`src/rtl/gpu_vtx_dispatch.sv`:
```
// Vertex dispatcher: buffers mem_mgr vertices in a FIFO tagged with an object ID,
// offers them round-robin to LANES pipeline lanes, collects lane results in dispatch
// order, drops exception results (counted) and drives one registered pixel stream.
//
// Ports:
//   iClock, iReset               clock, synchronous active-high reset
//   iEnable/iInitObj/iInitVtx    mem_mgr controls; iVertexX/Y/Z vertex coordinates
//   oVtxReady, oOverflow         FIFO has room; sticky dropped-vertex flag
//   oLaneValid/iLaneReady        one-hot vertex offer / per-lane accept
//   oLaneX/Y/Z, oLaneObj         shared vertex bus (FIFO head) and its object ID
//   iResValid/iResX/iResY/iResExc, oResReady   per-lane result handshake
//   oPixValid/oPixX/oPixY/oPixObj, iPixReady   registered pixel output
//   oExcCount, oBusy             saturating exception count; activity flag
module gpu_vtx_dispatch #(
  parameter int unsigned DATA_W = 16,
  parameter int unsigned DEPTH  = 8,
  parameter int unsigned LANES  = 2,
  parameter int unsigned OBJ_W  = 4
) (
  input  logic                      iClock,
  input  logic                      iReset,
  input  logic                      iEnable,
  input  logic                      iInitObj,
  input  logic                      iInitVtx,
  input  logic [DATA_W-1:0]         iVertexX,
  input  logic [DATA_W-1:0]         iVertexY,
  input  logic [DATA_W-1:0]         iVertexZ,
  output logic                      oVtxReady,
  output logic                      oOverflow,
  output logic [LANES-1:0]          oLaneValid,
  input  logic [LANES-1:0]          iLaneReady,
  output logic [DATA_W-1:0]         oLaneX,
  output logic [DATA_W-1:0]         oLaneY,
  output logic [DATA_W-1:0]         oLaneZ,
  output logic [OBJ_W-1:0]          oLaneObj,
  input  logic [LANES-1:0]          iResValid,
  input  logic [LANES*DATA_W-1:0]   iResX,
  input  logic [LANES*DATA_W-1:0]   iResY,
  input  logic [LANES-1:0]          iResExc,
  output logic [LANES-1:0]          oResReady,
  output logic                      oPixValid,
  output logic [DATA_W-1:0]         oPixX,
  output logic [DATA_W-1:0]         oPixY,
  output logic [OBJ_W-1:0]          oPixObj,
  input  logic                      iPixReady,
  output logic [15:0]               oExcCount,
  output logic                      oBusy
);

  localparam int unsigned PtrW  = $clog2(DEPTH);
  localparam int unsigned LaneW = (LANES > 1) ? $clog2(LANES) : 1;
  localparam int unsigned InfW  = $clog2(DEPTH * LANES + 1);
  localparam logic [InfW-1:0]  InfMax   = InfW'(DEPTH * LANES);
  localparam logic [LaneW-1:0] LaneLast = LaneW'(LANES - 1);

  // Vertex FIFO storage and pointers (extra MSB distinguishes full from empty)
  logic [DATA_W-1:0] fifo_x_q   [DEPTH];
  logic [DATA_W-1:0] fifo_y_q   [DEPTH];
  logic [DATA_W-1:0] fifo_z_q   [DEPTH];
  logic [OBJ_W-1:0]  fifo_obj_q [DEPTH];
  logic [PtrW:0]     wptr_q, rptr_q;
  logic [OBJ_W-1:0]  obj_q, obj_d;

  // Per-lane object ID FIFOs; occupancy is bounded by the in-flight cap and
  // round-robin dispatch, so no full/empty tracking is needed.
  logic [OBJ_W-1:0]  id_q      [LANES][DEPTH];
  logic [PtrW-1:0]   id_wptr_q [LANES];
  logic [PtrW-1:0]   id_rptr_q [LANES];

  logic [LaneW-1:0]  dptr_q, cptr_q;
  logic [InfW-1:0]   inflight_q;
  logic [15:0]       exc_cnt_q;
  logic              overflow_q;
  logic              pix_valid_q;
  logic [DATA_W-1:0] pix_x_q, pix_y_q;
  logic [OBJ_W-1:0]  pix_obj_q;

  logic              empty, full, push, dispatch, collect_en, collect;
  logic [PtrW-1:0]   rd_idx, wr_idx;
  logic              lane_rdy_sel, res_valid_sel, res_exc_sel;
  logic [DATA_W-1:0] res_x_sel, res_y_sel;
  logic [OBJ_W-1:0]  res_obj_sel;
  logic              disp_valid;

  assign rd_idx = rptr_q[PtrW-1:0];
  assign wr_idx = wptr_q[PtrW-1:0];
  assign empty  = (wptr_q == rptr_q);
  assign full   = (wptr_q[PtrW] != rptr_q[PtrW]) && (wr_idx == rd_idx);
  assign push   = iEnable && iInitVtx && !full;
  // A vertex arriving with iInitObj belongs to the new object
  assign obj_d  = obj_q + OBJ_W'(iEnable && iInitObj);

  // Lane-selected handshake and result signals
  always_comb begin
    lane_rdy_sel  = 1'b0;
    res_valid_sel = 1'b0;
    res_exc_sel   = 1'b0;
    res_x_sel     = '0;
    res_y_sel     = '0;
    res_obj_sel   = '0;
    for (int unsigned k = 0; k < LANES; k++) begin
      if (dptr_q == LaneW'(k)) lane_rdy_sel = iLaneReady[k];
      if (cptr_q == LaneW'(k)) begin
        res_valid_sel = iResValid[k];
        res_exc_sel   = iResExc[k];
        res_x_sel     = iResX[k*DATA_W +: DATA_W];
        res_y_sel     = iResY[k*DATA_W +: DATA_W];
        res_obj_sel   = id_q[k][id_rptr_q[k]];
      end
    end
  end

  assign disp_valid = !empty && (inflight_q != InfMax);
  assign dispatch   = disp_valid && lane_rdy_sel;
  // Only accept a result when the pixel register is free or draining this cycle
  assign collect_en = (inflight_q != '0) && (!pix_valid_q || iPixReady);
  assign collect    = collect_en && res_valid_sel;

  assign oVtxReady  = !full;
  assign oOverflow  = overflow_q;
  assign oLaneValid = disp_valid ? (LANES'(1) << dptr_q) : '0;
  assign oLaneX     = fifo_x_q[rd_idx];
  assign oLaneY     = fifo_y_q[rd_idx];
  assign oLaneZ     = fifo_z_q[rd_idx];
  assign oLaneObj   = fifo_obj_q[rd_idx];
  assign oResReady  = collect_en ? (LANES'(1) << cptr_q) : '0;
  assign oPixValid  = pix_valid_q;
  assign oPixX      = pix_x_q;
  assign oPixY      = pix_y_q;
  assign oPixObj    = pix_obj_q;
  assign oExcCount  = exc_cnt_q;
  assign oBusy      = !empty || (inflight_q != '0) || pix_valid_q;

  // Data storage, not reset: validity is tracked by the pointers
  always_ff @(posedge iClock) begin
    if (push) begin
      fifo_x_q[wr_idx]   <= iVertexX;
      fifo_y_q[wr_idx]   <= iVertexY;
      fifo_z_q[wr_idx]   <= iVertexZ;
      fifo_obj_q[wr_idx] <= obj_d;
    end
    if (dispatch) id_q[dptr_q][id_wptr_q[dptr_q]] <= fifo_obj_q[rd_idx];
  end

  always_ff @(posedge iClock) begin
    if (iReset) begin
      wptr_q      <= '0;
      rptr_q      <= '0;
      obj_q       <= '0;
      dptr_q      <= '0;
      cptr_q      <= '0;
      inflight_q  <= '0;
      exc_cnt_q   <= '0;
      overflow_q  <= 1'b0;
      pix_valid_q <= 1'b0;
      pix_x_q     <= '0;
      pix_y_q     <= '0;
      pix_obj_q   <= '0;
      for (int unsigned k = 0; k < LANES; k++) begin
        id_wptr_q[k] <= '0;
        id_rptr_q[k] <= '0;
      end
    end else begin
      obj_q <= obj_d;
      if (push) wptr_q <= wptr_q + 1'b1;
      if (iEnable && iInitVtx && full) overflow_q <= 1'b1;
      if (dispatch) begin
        rptr_q            <= rptr_q + 1'b1;
        dptr_q            <= (dptr_q == LaneLast) ? '0 : dptr_q + 1'b1;
        id_wptr_q[dptr_q] <= id_wptr_q[dptr_q] + 1'b1;
      end
      if (collect) begin
        cptr_q            <= (cptr_q == LaneLast) ? '0 : cptr_q + 1'b1;
        id_rptr_q[cptr_q] <= id_rptr_q[cptr_q] + 1'b1;
      end
      unique case ({dispatch, collect})
        2'b10:   inflight_q <= inflight_q + 1'b1;
        2'b01:   inflight_q <= inflight_q - 1'b1;
        default: ;
      endcase
      if (collect && res_exc_sel && (exc_cnt_q != 16'hFFFF)) exc_cnt_q <= exc_cnt_q + 16'd1;
      if (collect && !res_exc_sel) begin
        pix_valid_q <= 1'b1;
        pix_x_q     <= res_x_sel;
        pix_y_q     <= res_y_sel;
        pix_obj_q   <= res_obj_sel;
      end else if (iPixReady) begin
        pix_valid_q <= 1'b0;
      end
    end
  end

endmodule

```
`config.mk`:
```
export PLATFORM = ihp-sg13g2
export DESIGN_NAME = gpu_vtx_dispatch
export DESIGN_NICKNAME = d
export VERILOG_FILES = /design/src/rtl/gpu_vtx_dispatch.sv
export SDC_FILE = /design/constraint.sdc
export NUM_CORES = 1
export LEC_CHECK = 0
export BUFFER_PORTS_ARGS = -buffer_cell sg13g2_buf_2
export CAP_MARGIN = 20
export CORE_ASPECT_RATIO = 2
export CORE_MARGIN = 18
export CORE_UTILIZATION = 64
export DETAILED_ROUTE_END_ITERATION = 6
export MAX_ROUTING_LAYER = Metal4
export PLACE_DENSITY = 0.89
export SETUP_SLACK_MARGIN = 0.15
export SLEW_MARGIN = 20
export SYNTH_ARGS = -nofsm -noshare
export SYNTH_HDL_FRONTEND = slang
export SYNTH_SLANG_ARGS = --single-unit
export TNS_END_PERCENT = 50
```
`constraint.sdc`:
```
create_clock -name iClock -period 3.64 [get_ports iClock]
set_input_delay 0.546 -clock iClock [delete_from_list [all_inputs] [get_ports iClock]]
set_output_delay 0.546 -clock iClock [all_outputs]
set_load 0.01 [all_outputs]
```
; ---- Word-level counts from Yosys, hierarchy flattened
; Memory sizes are Yosys's and may differ from the RTL's. A register that Yosys moved wholly into a read port is not among the register bits.
; Index checks and enable logic that the tools add are counted.
[totals]
input_bits = 124
ff_bits = 73
word_cells = 120
ramBits = 492
output_inout_bits = 112
memories = 7
[mem_list]
columns = memory, words, word_bits, read_ports, rd_clocked_by_memory_dff, write_ports, line_no
row1 = fifo_x_q, 8, 16, 1, 1, 1, 57  ; logic [DATA_W-1:0] fifo_x_q [DEPTH];
row2 = fifo_y_q, 8, 16, 1, 1, 1, 58  ; logic [DATA_W-1:0] fifo_y_q [DEPTH];
row3 = fifo_z_q, 8, 16, 1, 1, 1, 59  ; logic [DATA_W-1:0] fifo_z_q [DEPTH];
row4 = id_q, 2, 32, 2, 0, 1, 66  ; logic [OBJ_W-1:0] id_q [LANES][DEPTH];
row5 = fifo_obj_q, 8, 4, 1, 1, 1, 60  ; logic [OBJ_W-1:0] fifo_obj_q [DEPTH];
row6 = id_rptr_q, 2, 3, 3, 1, 2, 68  ; logic [PtrW-1:0] id_rptr_q [LANES];
row7 = +1 memories, n/a, n/a, n/a, n/a, n/a, n/a
[op_classes]
magnitude_cmp = 4
bitwise = 3
n_reduce_logical = 25
shift = 2
eq_ne = 7
mux = 50
add_sub_neg = 10
[ops]
columns = operator, n
row1 = 2-to-1 mux 16 bit, 2
row2 = 2-to-1 mux 32 bit, 1
row3 = 2-to-1 mux 3 bit, 10
row4 = 2-to-1 mux 1 bit, 25
row5 = binary-select mux 4 bit (select 3 bit), 2
row6 = 2-to-1 mux 4 bit, 6
row7 = adder 16 x 1 -> 16 bit (second input constant), 1
row8 = != test 16 bit (second input constant), 1
row9 = logical AND 1 bit, 13
row10 = demux 4 bit (select 3 bit), 1
row11 = greater-or-equal comparator 4 bit (second input constant), 3
row12 = NOT 3 -> 4 bit, 3
row13 = case mux 5 bit (2 select lines), 1
row14 = adder 4 x 1 -> 4 bit (second input constant), 2
row15 = adder 3 x 1 -> 3 bit (second input constant), 2
row16 = OR reduction 3 bit, 2
row17 = adder 5 x 1 -> 5 bit (second input constant), 1
row18 = != test 5 bit (second input constant), 1
row19 = nonzero test 5 bit, 1
row20 = subtractor 5 x 1 -> 5 bit (second input constant), 1
row21 = adder 4 x 1 -> 4 bit, 1
row22 = == test 4 bit, 1
row23 = logical NOT 1 bit, 4
row24 = less-than comparator 4 x 1 -> 1 bit (second input constant), 1
row25 = other kinds (9), 15

; ---- Logic depth before layout (Yosys ltp)
[depth]
ltp_word = 9
depth_mapped = 9
ltp_nobuf = 6

; ---- Worst setup path after synthesis
; No wires, ideal clock.
[synth_path]
path_kind = register to output
start = reg with a tool-made name
end = out oLaneX[0]
t_arrival_ps = 1226
required_time_ps = 3094
setup_slack_ps = 1868
path_stages_with_launch = 6
cell_sequence = dfrbpq_1 -> buf_4 -> buf_2 -> buf_1 -> mux4_1 -> mux2_1
[synth_lines]
columns = item, line_no
row1 = end: declaration, 32  ; output logic [DATA_W-1:0] oLaneX,

==> metrics.md <==
| Metric | Value |
|---|---|
| Kind of critical path | reg -> out |
| Number of max-fanout violations in the final report | 1 |
| Worst-case clock skew | 0.00839 ns |
| Die area | around 100000 um^2 |
| Proportion of netlist area held by the largest area contributor | around 56% |
| Final setup slack of the worst path | around 1.1 ns |
| Cell family with most CP delay | buffers and inverters |
| Failing checks | fanout limit |
| Max-slew headroom at the worst pin | between 70% and 80% |
| Count of synthesis-stage warnings from yosys | 1 |
| Largest net degree at the start of global routing | 17 |
| Arrival @ worst endpoint | 1.95 ns |
| Total wire length after detailed routing | between 80 and 90 mm |
| Cell Pwr Density | between 300 and 400 nW/um^2 |
| Average cell area after synthesis | ~26 um^2 |
| Clock-pin slew on the worst setup and hold paths | 0.02 ns |
| Flop pwr share | between 50% and 60% |
| Internal cell power | between 10000 and 15000 uW |
| Wire length per cell after detailed routing | between 30 and 40 um |
| Vert. Die Dim | about 430 um |
| Metal2 routed wirelength after detailed routing | around 53 mm |
| Remaining global-route overflow | 0 |
| Kind of launch point of the worst setup path | flip-flop |
| X dimension of the die | around 230 um |
| Post-Route Setup TNS | 0 ns |
| Worst-case clock buffer depth | 3 |
| Switching fraction of total power | 18.8% |
| Ratio of cells with drive above 1 in the final layout | 12.6% |
| Number of violations reported at the end of detailed-routing iteration 0 | ~900 |
| Effective utilization at floorplan | between 60 and 70% |
| Initial antenna violation count | 0 |
| Worst slack after detailed placement | between 1 and 1.5 ns |
| Prevailing post-synth register cell | sg13g2_dfrbpq_1 |
| Post-synthesis cell area | between 40000 and 50000 um^2 |
| Cts bufs inserted | between 80 and 90 |
| Most frequently used cell type in the post-synthesis netlist | sg13g2_dfrbpq_1 |
| Num ports | 236 |
| Highest fanout seen on the critical path | 8 |
| I/O Buffers | ~240 |
| Clock net sink count | 570 |
| Switching power summed over all nets | around 3500 uW |
| Post-CTS Setup Bufs | 0 |
| Maximum resistive drop on vdd | about 6.3 mV |
| Clock root cell | sg13g2_buf_16 |
| Aggregate global-route resource usage | between 10% and 20% |
| Post-CTS Hold Fix Bufs | 0 |
| Pleak | 1.63 uW |
| Max H-tree Level | 4 |
| Number of maximum-capacitance constraint violations | 0 |
| Distinct cell type count of the synthesized netlist | 36 |
| Combinational fraction of design power | 14.6% |
| Post-CTS resize count | 0 |
| Top area cells in the synthesized netlist | sg13g2_dfrbpq_1 56%, sg13g2_mux2_1 20%, sg13g2_mux4_1 9.2%, sg13g2_nor2_1 1.8%, sg13g2_buf_16 1.7% |
| Count of inserted antenna diode cells | 0 |
| Run status | finished, violations left |
| Post-detail-place hpwl | 66.7 mm |
| Number of slew-limit violations in the final report | 0 |
| Setup-violating endpoint count in the final report | 0 |
| Post-synth top cells | 570 x sg13g2_dfrbpq_1, 562 x sg13g2_mux2_1, 124 x sg13g2_nor2_1 |
| Data required time at the worst endpoint | 3.09 ns |
| Final Hold Fails | 0 |
| Clock group share of total power | a little under a third |
| Metal4 WL | approximately 2.2 mm |
| Tap cell count | 0 |
| First-pass GRT wire length | 136 mm |
| Worst Tran Pin Value | between 0.5 and 0.6 ns |
| Number of antenna-violating nets in the routed design | 0 |
| Setup repair after global routing missed its margin | no |
| Worst setup EP type | output port |
| Wire length on Metal3 | about 34 mm |
| Final Non-Filler Cells | ~2800 |
| Clock latency of the later-clocked register in the worst-skew pair | about 0.32 ns |
| Std cell rows | between 100 and 150 |
| CP dominant cell by count | sg13g2_buf_2 |
| Cells along the critical path | buf_2 > buf_2 > buf_1 > buf_1 > mux4_1 > mux2_1 > buf_2 |
| Clock tree from TritonCTS | done |
| Placed Cells incl. Taps | 2665 |
| Final Cycle Share | between 60% and 70% |
| Sequential cell area fraction in the yosys report | a little under three fifths |
| Via/cell ratio | between 6 and 7 |
| Delay of the slowest cell on the worst path | about 0.33 ns |
| Number of buffer and inverter stages on the critical path | 5 |
| # nets final | between 2000 and 3000 |
| Post-synthesis register bit count | 570 |
| First-pass iteration count of the detailed router | 5 |
| Fin crit period | roughly 2.5 ns |
| Fmax | roughly 400 MHz |
| Via count of the first global-routing pass | 17800 |
| Post-synthesis instance total | between 1500 and 2000 |
| Class of the tightest hold or removal check | reg -> reg |
| Core region area | ~77000 um^2 |
| Smallest hold slack | 0.293 ns |
| Slowest cell on the critical path | sg13g2_dfrbpq_1 |
| Overall power consumption | ~18000 uW |
| Leading area contributor after synthesis | sg13g2_dfrbpq_1 |
| DRC viols | 0 |
| Routed vias | ~17000 |
| Routability cong. | approximately 0.66 |
| Signed area change from the synthesized netlist to the final layout | 17.7% |
[per-stage QoR]
step / utilization, % / instance area [um^2]
finish: 75.7 / 58600
global route: 75.7 / 58600
detailed placement: 70.0 / 54200
floorplan: - / 53900
CTS: 75.7 / 58600
global placement: 70.0 / 54200
[area by class of cell]
class / instances / area (um^2)
Clock buffer: 98 / 4450
Fill cell: 2807 / 18800
Inverter: 9 / 54.4
Multi-Input combinational cell: 1118 / 18700
Sequential cell: 570 / 27900
Tie cell: 570 / 4140
Timing Repair Buffer: 398 / 3330
[worst register-to-register path: stages, from the launching register on]
cell and delay [ns]:
sg13g2_dfrbpq_1 0.28, sg13g2_xor2_1 0.18, sg13g2_nor4_2 0.36, sg13g2_inv_4 0.11, sg13g2_nand4_1 0.17, sg13g2_buf_2 0.22, sg13g2_buf_2 0.20, sg13g2_buf_1 0.29
sg13g2_mux2_1 0.23
[state kept, by name (all words and copies together), names as in the netlist, 6 cells and up, named ones only]
name,cells
id_wptr_q,6
id_q,64
fifo_x_q,128
oPixX,16
fifo_z_q,128
fifo_obj_q,32
oExcCount,16
fifo_y_q,128
oPixY,16
id_rptr_q,6
[final timing paths]
check | endpoint | cells after the start | slack [ns] | start
worst min-delay path | fifo_obj_q[1][0] | 2 | 0.29 | fifo_obj_q[1][0]
worst max register to register | fifo_z_q[2][6] | 8 | 1.50 | wptr_q[1]
worst min register to register | fifo_obj_q[1][0] | 2 | 0.29 | fifo_obj_q[1][0]
worst max-delay path | oLaneX[0] | 7 | 1.15 | flip-flop
[power groups by stage]
stage	clock [uW]	combinational (uW)	sequential (uW)
3_5_place_dp	0	2630	9930
4_1_cts	5800	2670	9870
5_1_grt	6020	2900	9920
3_3_place_gp	0	2560	9880
2_1_floorplan	0	2060	9790
6_report	5790	2670	9870
[routing by layer]
layer | track usage [%] | vias to the layer above | share of wire, %
Metal5 | - | - | 0
Metal4 | 0.350 | 0 | 2.5
Metal3 | 15.3 | 317 | 38
Metal2 | 32.3 | 7995 | 59
Metal1 | - | 8561 | -
[cells in the final DEF, fill, tap and decap left out]
| cell | Yosys | final |
|---|---|---|
| sg13g2_and4_1 | 3 | 3 |
| sg13g2_a21oi_1 | 47 | 47 |
| sg13g2_nor2_1 | 124 | 124 |
| sg13g2_or2_1 | 6 | 6 |
| sg13g2_and2_1 | 10 | 10 |
| sg13g2_xnor2_1 | 16 | 16 |
| sg13g2_and3_1 | 2 | 2 |
| sg13g2_or4_1 | 2 | 2 |
| sg13g2_nor3_1 | 43 | 43 |
| sg13g2_nand2_1 | 70 | 70 |
| sg13g2_nor4_1 | 4 | 4 |
| sg13g2_nand3_1 | 9 | 9 |
| sg13g2_or3_1 | 8 | 8 |
| sg13g2_mux4_1 | 120 | 120 |
| sg13g2_buf_1 | 111 | 157 |
| sg13g2_tiehi | 1 | 570 |
| sg13g2_xor2_1 | 12 | 12 |
| sg13g2_nand3b_1 | 3 | 3 |
| sg13g2_nor3_2 | 4 | 4 |
| sg13g2_inv_4 | 1 | 1 |
| sg13g2_nand2b_1 | 12 | 12 |
| sg13g2_o21ai_1 | 27 | 27 |
| sg13g2_nand2_2 | 2 | 2 |
| sg13g2_a21o_1 | 1 | 1 |
| sg13g2_nor2b_1 | 12 | 12 |
| sg13g2_nand4_1 | 13 | 13 |
| sg13g2_buf_2 | 37 | 241 |
| sg13g2_a221oi_1 | 1 | 1 |
| sg13g2_dfrbpq_1 | 570 | 570 |
| sg13g2_buf_16 | 19 | 98 |
| sg13g2_inv_1 | 8 | 8 |
| sg13g2_nor4_2 | 3 | 3 |
| sg13g2_mux2_1 | 562 | 562 |
| sg13g2_a22oi_1 | 2 | 2 |
[cell families after synthesis]
| family | synth area share (%) |
|---|---|
| xor gates and xnor gates | 0.816 |
| buffers and inverters | 6.34 |
| muxes | 29.7 |
| AOI/OAI and AO/OA | 1.45 |
| DFF | 56.1 |
| other | 0.0146 |
| and+or+nand+nor | 5.66 |
(Power assumes the default switching activity.)
